## src/rtl/neuron_array.sv

```systemverilog
// rtl/neuron_array.sv - K-channel serial multiply-accumulate neuron with saturation and optional ReLU
module neuron_array #(
    parameter int N    = 4,
    parameter int M    = 18,
    parameter int K    = 2,
    parameter int RELU = 1
) (
    input  logic             clk,
    input  logic             rst,
    input  logic             start,
    input  logic [7:0]       in,
    input  logic [8*K-1:0]   weight,
    input  logic [M*K-1:0]   bias,
    output logic [M*K-1:0]   out,
    output logic             ready,
    output logic             busy
);

    localparam int CW = (N > 1) ? $clog2(N) : 1;
    localparam logic [CW-1:0] LAST = CW'(N - 1);
    localparam logic signed [M-1:0] SAT_MAX = {1'b0, {(M-1){1'b1}}};
    localparam logic signed [M-1:0] SAT_MIN = {1'b1, {(M-1){1'b0}}};

    typedef enum logic [1:0] {
        IDLE = 2'd0,
        ACC  = 2'd1,
        ACT  = 2'd2
    } state_t;

    state_t                state_q;
    logic [CW-1:0]         count_q;
    logic signed [M-1:0]   acc_q [K];
    logic signed [M-1:0]   acc_d [K];
    logic signed [15:0]    prod_d [K];
    logic signed [M:0]     sum_d [K];
    logic [M*K-1:0]        out_q;
    logic                  ready_q;

    // One extra guard bit exposes overflow; a disagreement with the sign bit means clamp.
    always_comb begin
        for (int k = 0; k < K; k++) begin
            prod_d[k] = $signed(in) * $signed(weight[8*k +: 8]);
            sum_d[k]  = {acc_q[k][M-1], acc_q[k]} + {{(M+1-16){prod_d[k][15]}}, prod_d[k]};
            acc_d[k]  = sum_d[k][M-1:0];
            if (sum_d[k][M] != sum_d[k][M-1]) begin
                acc_d[k] = sum_d[k][M] ? SAT_MIN : SAT_MAX;
            end
        end
    end

    always_ff @(posedge clk) begin
        if (!rst) begin
            state_q <= IDLE;
            count_q <= '0;
            out_q   <= '0;
            ready_q <= 1'b0;
            for (int k = 0; k < K; k++) begin
                acc_q[k] <= '0;
            end
        end else begin
            ready_q <= 1'b0;
            case (state_q)
                IDLE: begin
                    if (start) begin
                        for (int k = 0; k < K; k++) begin
                            acc_q[k] <= bias[M*k +: M];
                        end
                        count_q <= '0;
                        state_q <= ACC;
                    end
                end
                ACC: begin
                    for (int k = 0; k < K; k++) begin
                        acc_q[k] <= acc_d[k];
                    end
                    count_q <= count_q + 1'b1;
                    if (count_q == LAST) begin
                        state_q <= ACT;
                    end
                end
                ACT: begin
                    for (int k = 0; k < K; k++) begin
                        out_q[M*k +: M] <= ((RELU != 0) && acc_q[k][M-1]) ? '0 : acc_q[k];
                    end
                    ready_q <= 1'b1;
                    state_q <= IDLE;
                end
                default: state_q <= IDLE;
            endcase
        end
    end

    assign out   = out_q;
    assign ready = ready_q;
    assign busy  = (state_q == ACC) || (state_q == ACT);

endmodule
```

## config.mk

```make
export PLATFORM = ihp-sg13g2
export DESIGN_NAME = neuron_array
export DESIGN_NICKNAME = d
export VERILOG_FILES = /design/src/rtl/neuron_array.sv
export SDC_FILE = /design/constraint.sdc
export NUM_CORES = 1
export LEC_CHECK = 0
export BUFFER_PORTS_ARGS = -buffer_cell sg13g2_buf_1
export CORE_UTILIZATION = 62
export CTS_BUF_LIST = sg13g2_buf_4 sg13g2_buf_8
export DETAILED_ROUTE_END_ITERATION = 8
export GPL_TIMING_DRIVEN = 0
export PLACE_DENSITY = 0.8
export REMOVE_ABC_BUFFERS = 1
export SLEW_MARGIN = 40
export SYNTH_ARGS = -nofsm -noshare
export SYNTH_HDL_FRONTEND = slang
export SYNTH_SLANG_ARGS = --single-unit
```

## constraint.sdc

```tcl
create_clock -name clk -period 3.99 [get_ports clk]
set_input_delay 0.1995 -clock clk [delete_from_list [all_inputs] [get_ports clk]]
set_output_delay 0.1995 -clock clk [all_outputs]
set_load 0.005 [all_outputs]
```

==> results of run 1 <==
==> cells in the mapped netlist <==
library cell | number | share of area
buf_16 | 6 | 0.010
nor4_1 | 16 | 0.0066
tiehi | 1 | 0.00027
and4_1 | 10 | 0.0055
or4_1 | 7 | 0.0038
buf_1 | 157 | 0.043
buf_4 | 36 | 0.020
and2_1 | 69 | 0.024
nor2_2 | 3 | 0.0012
buf_8 | 31 | 0.028
buf_2 | 61 | 0.021
tielo | 1 | 0.00027
nor4_2 | 3 | 0.0025
a21oi_1 | 155 | 0.053
nand3b_1 | 16 | 0.0077
a221oi_1 | 51 | 0.028
a21oi_2 | 6 | 0.0033
xnor2_1 | 213 | 0.12
inv_2 | 2 | 0.00055
mux2_1 | 21 | 0.014
inv_1 | 98 | 0.020
or2_1 | 48 | 0.016
and3_1 | 26 | 0.012
nor2b_2 | 3 | 0.0014
nor3_1 | 44 | 0.015
a22oi_1 | 143 | 0.059
o21ai_1 | 212 | 0.073
or3_1 | 21 | 0.010
nand2b_1 | 68 | 0.023
nor2_1 | 147 | 0.040
nor2b_1 | 50 | 0.017
nand3_1 | 63 | 0.022
nand4_1 | 35 | 0.014
nand2_1 | 244 | 0.067
nor3_2 | 4 | 0.0025
nand2_2 | 9 | 0.0037
dfrbpq_1 | 75 | 0.14
xor2_1 | 81 | 0.044
a21o_1 | 68 | 0.033
==> layout by cell type, fill, tap and decap left out, types with 3 or more instances in the layout <==
master and count:
buf_8 18, xnor2_1 213, a21oi_2 7, mux2_1 21, a21oi_1 154, nor4_1 16, o21ai_1 212, nor4_2 3
or3_1 21, nand2_2 10, nor2b_2 3, a221oi_1 51, a21o_1 67, buf_1 297, nor3_2 4, dfrbpq_1 75
and3_1 26, nor3_1 44, inv_1 103, buf_2 33, nand3_1 63, nor2_1 146, a22oi_1 143, xor2_1 81
nand2b_1 68, nand3b_1 16, or4_1 7, and2_1 69, nor2b_1 50, tiehi 75, nor2_2 4, nand4_1 35
or2_1 48, and4_1 10, nand2_1 243
==> routing by layer <==
metal	track usage	vias to the layer above	routed length (um)
Metal5	0	-	59
Metal4	0.0112	8	7760
Metal3	0.204	1112	25900
Metal2	0.368	7487	30500
Metal1	-	8058	-
==> cells by family (layout without fill, tap and decap cells) <==
logic type / count (synthesis) / count (layout)
buf+inv: 391 / 455
xor+xnor: 294 / 294
compound gates: 635 / 635
other cells: 2 / 77
simple gates: 886 / 886
flops: 75 / 75
mux: 21 / 21
==> flip-flops by register name, indices dropped and copies added (netlist names) <==
signal   count
out         34
acc_q       36
count_q      2
state_q      2
ready        1
==> repair_timing <==
item / CTS / global route
gates resized for setup: 7 / 18
setup endpoints to repair: 34 / 35
hold buffers: 0 / 0
gates cloned: 0 / 0
pin swaps: 8 / 19
endpoints found under the hold margin: 0 / 0
setup buffers: 17 / 35
==> report_power, final <==
group,total [mW],switching [mW],internal (mW)
combinational,5.54,3.26,2.27
clock,0.576,0.261,0.315
sequential,1.34,0.121,1.22
total,7.45,3.64,3.81
==> worst paths after layout <==
path / end / startpoint / depth (start not counted) / slack [ns]
hold / removal: acc_q[0][2]$_DFFE_PP_ / bias[2] / 3 / 0.14
setup / recovery: acc_q[0][32]$_DFFE_PP_ / in[7] / 29 / 0.22
hold reg to reg: out[11]$_SDFFE_PN0P_ / out[11]$_SDFFE_PN0P_ / 2 / 0.32
setup reg to reg: acc_q[0][30]$_DFFE_PP_ / acc_q[0][28]$_DFFE_PP_ / 22 / 0.59
==> per-stage QoR <==
step	hold WS (ns)	setup TNS, ns	power [mW]	instances	setup slack (ns)
4_1_cts	0.123	0	7.18	2413	0.0308
5_1_grt	0.120	-0.0881	8.02	2443	-0.0301
3_3_place_gp	0.298	-54.28	6.20	2186	-1.82
2_1_floorplan	0.282	0	5.32	2088	0.844
6_report	0.141	0	7.45	2443	0.217
3_5_place_dp	0.304	-21.05	6.46	2374	-0.865
==> final cells by class <==
type	count	area [um^2]	area share
inverter	100	548	0.0204
multi-input combinational	1836	19100	0.712
timing repair buffer	333	2510	0.0936
tie	77	559	0.0209
clock buffer	17	401	0.0150
clock inverter	5	27.2	0.00102
sequential	75	3670	0.137
==> worst max-delay path, delay by kind of cell <==
kind	cells	cell delay, ns
buf+inv	14	1.81
simple gates	3	0.30
compound gates	7	0.90
xor+xnor	5	0.67
==> flow_summary_export.csv, run 1 <==
group,metric,value,unit
sta,slew_violations,0,
job,cap_viol_max_count,0,
logic_synthesis,yosysSeqAreaShare,0.139,
sta,finalCritPeriodShare,0.946,
sta,tightest_slew,0.483,ns
cts,cts_max_level,4,
logic_synthesis,postSynthCellCount,2304,
drt,avgViaCountPerCell,6.82,
logic_synthesis,synth_compound_area_frac,0.248,
drt,drc,0,
global_route,antenna_found_initial,0,
worst_hold_path,hp-class,"input pin to register",
cts,cts_tree,"done",
placed_design,io_buffers,98,
final_layout,areaGrowthSynthToFinish,1.04,%
floorplan,dieArea,0.0585,mm^2
sta,final_hold_viol_count,0,
final_layout,final_util,0.636,
cts,clk_path_buf_depth,2,
cts,cts_buffers,17,
cts,clkSinkCount,75,
final_layout,stdcell_area,0.0268,mm^2
logic_synthesis,ys_warn_count,1,
final_layout,layout-drive-gt1-share,0.0356,
floorplan,tapCellCount,0,
cts,clk_pin_slew,0.03,ns
final_layout,diodes,0,
drt,ant_nets,0,
pwr,leakagePower,1070,nW
sta,drv_fanout,1,
logic_synthesis,yosys.area_share.simple,0.296,
final_layout,fin_nets,2503,
worst_setup_path,endpoint_kind,"register",
run_status,violations,"max-fanout violations",
floorplan,die_y,242,um
logic_synthesis,synth_comb_area_leader,"simple AND/OR/NAND/NOR gates",
logic_synthesis,synth-xor-area-share,0.161,
sta,relSlewSlack,0.807,
worst_setup_path,critPathMaxStageDelay,0.18,ns
worst_setup_path,cp_data_required_time,4.11,ns
cts,clkLatencyLatePin,0.24,ns
cts,cts_root_buf,"buf_8",
floorplan,die_w,242,um
run_status,outcome,"complete, but fails checks",
worst_setup_path,worstSetupPathType,"input pin to register",
floorplan,std_cell_rows,54,
global_route,grt_usage,0.141,
logic_synthesis,syn-mean-instance-area,11.5,um^2
placed_design,dp_hpwl,51900,um
sta,skew,0.00804,ns
floorplan,initial_core_util,0.630,
sta,fmax,265,MHz
global_route,grt_pass1_vias,15000,
pwr,vdd_ir_drop_max,11.4,mV
sta,fin_crit,3.77,ns
worst_setup_path,crit_fanout,8,
drt,drt-wirelength-per-cell,26.3,um
drt,routed_wl,64200,um
pwr,power.density,278,mW/mm^2
global_route,overflow,0,
logic_synthesis,muxShareOfSynthArea,0.0144,
worst_setup_path,cp_common_cell,"buf_2",
global_route,grt_max_degree,17,
placed_design,place.gp.congestion,0.505,
floorplan,core,0.0421,mm^2
worst_setup_path,cp.arrival,3.89,ns
drt,firstDrtPassIters,7,
sta,setup_viol,0,
drt,drtIter0Drc,1565,
logic_synthesis,syn_area,0.0265,mm^2
floorplan,ios,101,
logic_synthesis,synth_cell_type_count,39,
drt,vias,16700,
final_layout,fill_cells,2367,
logic_synthesis,synth_seq_cells,75,
worst_setup_path,cp-start-kind,"input pin",
placed_design,place_area,0.0259,mm^2
worst_setup_path,critPathSlowestCell,"xor2_1",
global_route,grt_first_pass_wirelength,98200,um
Power figures use the tool's default switching activity.
==> inputs of run 2 (changes only) <==
Settings changed: BUFFER_PORTS_ARGS -buffer_cell sg13g2_buf_1 to not set, DONT_BUFFER_PORTS set to 1, PLACE_DENSITY 0.8 to 0.78, RECOVER_POWER set to 25.
==> flow_summary_export.csv, run 2 (synthesized netlist as in run 1, its figures left out) <==
group,metric,value,unit
floorplan,core,0.0421,mm^2
global_route,grt_usage,0.131,
cts,clkSinkCount,75,
placed_design,pre_cts_slack,-0.239,ns
final_layout,areaGrowthSynthToFinish,-6.41,%
final_layout,stdcell_area,0.0248,mm^2
sta,drv_fanout,1,
placed_design,place.gp.congestion,0.499,
sta,fin_crit,3.64,ns
final_layout,mostFrequentLayoutCells,"nand2_1, xnor2_1, o21ai_1, a21oi_1, nor2_1",
final_layout,fin_cells,2183,
global_route,grt_max_degree,71,
run_status,outcome,"complete, but fails checks",
worst_setup_path,cp_data_required_time,4.10,ns
floorplan,ios,101,
cts,cts_tree,"done",
drt,firstDrtPassIters,5,
final_layout,largest_reg_flops,36,
drt,drt-wirelength-per-cell,27.1,um
sta,slew_violations,0,
worst_setup_path,cp_common_cell,"a221oi_1",
drt,ant_nets,0,
cts,cts_hold_buf,0,
sta,fin_tns_setup,0,ns
pwr,vdd_ir_drop_max,7.31,mV
sta,relSlewSlack,0.801,
run_status,violations,"max-fanout violations",
worst_setup_path,endpoint_kind,"register",
sta,skew,0.0181,ns
cts,clkLatencyLatePin,0.25,ns
cts,clk_pin_slew,0.03,ns
placed_design,io_buffers,0,
final_layout,largest_register,"acc_q",
cts,cts_buffers,17,
job,cap_viol_max_count,0,
worst_setup_path,crit_fanout,8,
worst_setup_path,cp-start-kind,"register",
sta,whs,0.0577,ns
final_layout,layout_commonest_cell,"nand2_1",
placed_design,place_inst,2151,
drt,vias,15200,
final_layout,diodes,0,
drt,drc,0,
worst_setup_path,critPathMaxStageDelay,0.32,ns
drt,avgViaCountPerCell,6.96,
final_layout,fin_nets,2243,
sta,fmax,274,MHz
drt,drtIter0Drc,1377,
worst_setup_path,worstSetupPathType,"register to register",
pwr,power.density,286,mW/mm^2
cts,cts_max_level,4,
global_route,overflow,0,
worst_setup_path,cp.arrival,3.75,ns
worst_setup_path,critPathSlowestCell,"xnor2_1",
worst_setup_path,cp_cell_sequence,"buf_1 > buf_1 > buf_1 > nand2b_1 > a21oi_1 > xor2_1 > nor2_1 > xnor2_1 > xor2_1 > xnor2_1 > xnor2_1 > nand3_1 > a221oi_1 > or2_1 > a221oi_1 > o21ai_1 > a221oi_1 > buf_2 > nor2_1 > a221oi_1 > a21oi_1",
cts,cts_root_buf,"buf_8",
final_layout,layout-drive-gt1-share,0.0247,
global_route,antenna_found_initial,0,
floorplan,die_y,242,um
global_route,grt_pass1_vias,13900,
worst_hold_path,hp-class,"input pin to register",
cts,clk_path_buf_depth,2,
sta,final_hold_viol_count,0,
placed_design,dp_hpwl,45500,um
floorplan,die_w,242,um
drt,routed_wl,59200,um
sta,tightest_slew,0.498,ns
sta,setup_viol,0,
floorplan,initial_core_util,0.630,
sta,rsz0062_at_grt,"false",
global_route,grt_first_pass_wirelength,91400,um
placed_design,place_area,0.0243,mm^2
floorplan,std_cell_rows,54,
floorplan,dieArea,0.0585,mm^2
pwr,leakagePower,1170,nW
sta,finalCritPeriodShare,0.913,
sta,fin_ws,0.347,ns
floorplan,tapCellCount,0,
[run 2: critical path, delay by kind of cell (launching register included)]
| kind | cells | cell delay [ns] |
|---|---|---|
| AOI/OAI and AO/OA | 7 | 0.99 |
| xor gates and xnor gates | 5 | 0.93 |
| DFF | 1 | 0.17 |
| and+or+nand+nor | 5 | 0.87 |
| buffers and inverters | 4 | 0.57 |
[run 2: path summary, 6_finish.rpt]
check                          startpoint                       to  slack [ns]  cells after the start
setup reg to reg   acc_q[0][28]$_DFFE_PP_   acc_q[0][30]$_DFFE_PP_        0.35                     21
setup / recovery   acc_q[0][28]$_DFFE_PP_   acc_q[0][30]$_DFFE_PP_        0.35                     21
hold / removal                        rst  count_q[0]$_SDFFE_PN0P_        0.06                      1
hold reg to reg   count_q[1]$_SDFFE_PN0P_  state_q[1]$_SDFFE_PN0P_        0.30                      1
[run 2: cell type report]
| type | count | area [um^2] |
|---|---|---|
| fill | 2455 | 17300 |
| multi-input combinational | 1836 | 19100 |
| inverter | 100 | 548 |
| timing repair buffer | 73 | 541 |
| clock buffer | 17 | 401 |
| clock inverter | 5 | 27.2 |
| sequential | 75 | 3670 |
| tie | 77 | 559 |
[run 2: power breakdown]
part	total, mW	internal, mW	switching, mW
Clock	0.566	0.314	0.251
Sequential	1.34	1.22	0.123
Combinational	5.18	2.14	3.04
[run 2: what timing repair did]
action,4_1_cts,5_1_grt
setup buffers,0,10
resized for setup,0,3
endpoints found under the setup margin,0,28
endpoints found under the hold margin,0,0
[run 2: routing by layer]
| layer | up-vias | track usage | wire length [um] |
|---|---|---|---|
| Metal1 | 7535 | - | - |
| Metal2 | 6863 | 0.335 | 28900 |
| Metal3 | 781 | 0.197 | 24800 |
| Metal4 | 18 | 0.00792 | 5440 |
| Metal5 | - | 0 | 71 |
[run 2: stage by stage]
stage	total power, mW	util
floorplan	5.32	-
global placement	6.11	0.566
detailed placement	6.32	0.577
CTS	6.92	0.587
global route	7.63	0.589
finish	7.09	0.589
==> inputs of run 3 (changes only) <==
Clock period 3.99 ns to 4.25 ns, I/O delays scaled along.
==> flow_summary_export.csv, run 3 (synthesized netlist as in run 1, its figures left out) <==
group,metric,value,unit
drt,firstDrtPassIters,5,
drt,drc,0,
worst_setup_path,critPathMaxStageDelay,0.30,ns
run_status,outcome,"complete, but fails checks",
drt,avgViaCountPerCell,6.96,
final_layout,stdcell_area,0.0248,mm^2
sta,relSlewSlack,0.800,
pwr,vdd_ir_drop_max,12.8,mV
global_route,grt_usage,0.131,
floorplan,std_cell_rows,54,
placed_design,place_area,0.0243,mm^2
cts,clkSinkCount,75,
worst_hold_path,hp-class,"input pin to register",
final_layout,diodes,0,
worst_setup_path,cp-start-kind,"input pin",
sta,fin_ws,0.427,ns
worst_setup_path,cp.arrival,3.93,ns
floorplan,core,0.0421,mm^2
final_layout,mostFrequentLayoutCells,"nand2_1, xnor2_1, o21ai_1, a21oi_1, nor2_1",
sta,tightest_slew,0.502,ns
cts,cts_root_buf,"buf_8",
final_layout,fin_nets,2239,
sta,skew,0.0187,ns
cts,clkLatencyLatePin,0.25,ns
global_route,grt_first_pass_wirelength,91400,um
job,cap_viol_max_count,0,
global_route,antenna_found_initial,0,
sta,fin_tns_setup,0,ns
cts,cts_buffers,17,
cts,clk_path_buf_depth,2,
final_layout,areaGrowthSynthToFinish,-6.57,%
worst_setup_path,cp_data_required_time,4.36,ns
cts,cts_setup_buffers,0,
placed_design,io_buffers,0,
run_status,violations,"max-fanout violations",
sta,drv_fanout,1,
global_route,grt_pass1_vias,13900,
worst_setup_path,crit_fanout,70,
worst_setup_path,endpoint_kind,"register",
cts,cts_max_level,4,
worst_setup_path,cp_cell_sequence,"inv_2 > buf_1 > buf_1 > a21o_1 > buf_1 > buf_1 > nand3b_1 > a21o_1 > a21oi_1 > o21ai_1 > a221oi_1 > xnor2_1 > a21oi_1 > nor2_1 > o21ai_1 > nor3_1 > a221oi_1 > buf_2 > or4_1 > and2_1 > buf_1 > a221oi_1 > a22oi_1",
final_layout,largest_register,"acc_q",
floorplan,die_y,242,um
sta,fmax,262,MHz
worst_setup_path,cp_common_cell,"buf_1",
pwr,power.density,268,mW/mm^2
final_layout,final_util,0.588,
floorplan,ios,101,
floorplan,dieArea,0.0585,mm^2
pwr,leakagePower,1170,nW
sta,finalCritPeriodShare,0.900,
cts,cts_hold_buf,0,
placed_design,pre_cts_slack,0.00765,ns
final_layout,fill_cells,2460,
floorplan,initial_core_util,0.630,
sta,setup_viol,0,
drt,drt-wirelength-per-cell,27.2,um
drt,ant_nets,0,
cts,cts_tree,"done",
placed_design,place.gp.congestion,0.499,
drt,routed_wl,59200,um
final_layout,layout-drive-gt1-share,0.0225,
final_layout,layout_commonest_cell,"nand2_1",
drt,vias,15200,
global_route,grt_max_degree,71,
drt,drtIter0Drc,1390,
floorplan,die_w,242,um
floorplan,tapCellCount,0,
worst_setup_path,critPathSlowestCell,"or4_1",
sta,fin_crit,3.82,ns
cts,post_cts_resized,0,
worst_setup_path,worstSetupPathType,"input pin to register",
cts,clk_pin_slew,0.03,ns
placed_design,dp_hpwl,45500,um
sta,slew_violations,0,
final_layout,largest_reg_flops,36,
sta,final_hold_viol_count,0,
global_route,overflow,0,
## run 3: cell count changes in the layout (fill, tap and decap cells not counted), sizes merged
cell  change
buf       -4
## run 3: final timing paths
| check | startpoint | to | slack (ns) | cells past startpoint |
|---|---|---|---|---|
| max | in[7] | acc_q[0][2]$_DFFE_PP_ | 0.43 | 23 |
| min | rst | count_q[0]$_SDFFE_PN0P_ | 0.07 | 1 |
| max reg2reg | acc_q[0][28]$_DFFE_PP_ | acc_q[0][30]$_DFFE_PP_ | 0.43 | 20 |
| min reg2reg | count_q[1]$_SDFFE_PN0P_ | state_q[1]$_SDFFE_PN0P_ | 0.30 | 1 |
## run 3: power by group
part | total, mW | switching, mW | internal [mW]
Combinational | 4.84 | 2.86 | 1.98
Clock | 0.532 | 0.236 | 0.295
Sequential | 1.26 | 0.116 | 1.14
Total | 6.63 | 3.21 | 3.42
## run 3: per-layer routing
metal	wire (um)	part of all wire	GRT usage
Metal2	28800	0.49	0.335
Metal3	24800	0.42	0.197
Metal4	5580	0.094	0.00792
Metal5	42	0.00071	0
## run 3: area by class of cell
type                       instances  area, um^2  area share
inverter                         100         548      0.0221
clock buffer                      17         401      0.0162
sequential                        75        3670       0.148
clock inverter                     5        27.2     0.00110
tie                               77         559      0.0226
timing repair buffer              69         504      0.0204
multi-input combinational       1836       19100       0.769
## run 3: critical path: cells and delay by family
family / cells / cell delay (ns)
AO/OA/AOI/OAI: 10 / 1.35
XOR/XNOR: 1 / 0.29
buffers and inverters: 7 / 1.23
AND/OR/NAND/NOR: 5 / 0.80
## run 3: stage by stage
stage	hold WS, ns	std cells	total power, mW
after floorplan	0.282	2088	5.00
after global placement	0.291	2088	5.73
after detailed placement	0.294	2151	5.93
after CTS	0.0435	2173	6.50
after global routing	0.0248	2179	7.13
final	0.0715	2179	6.63
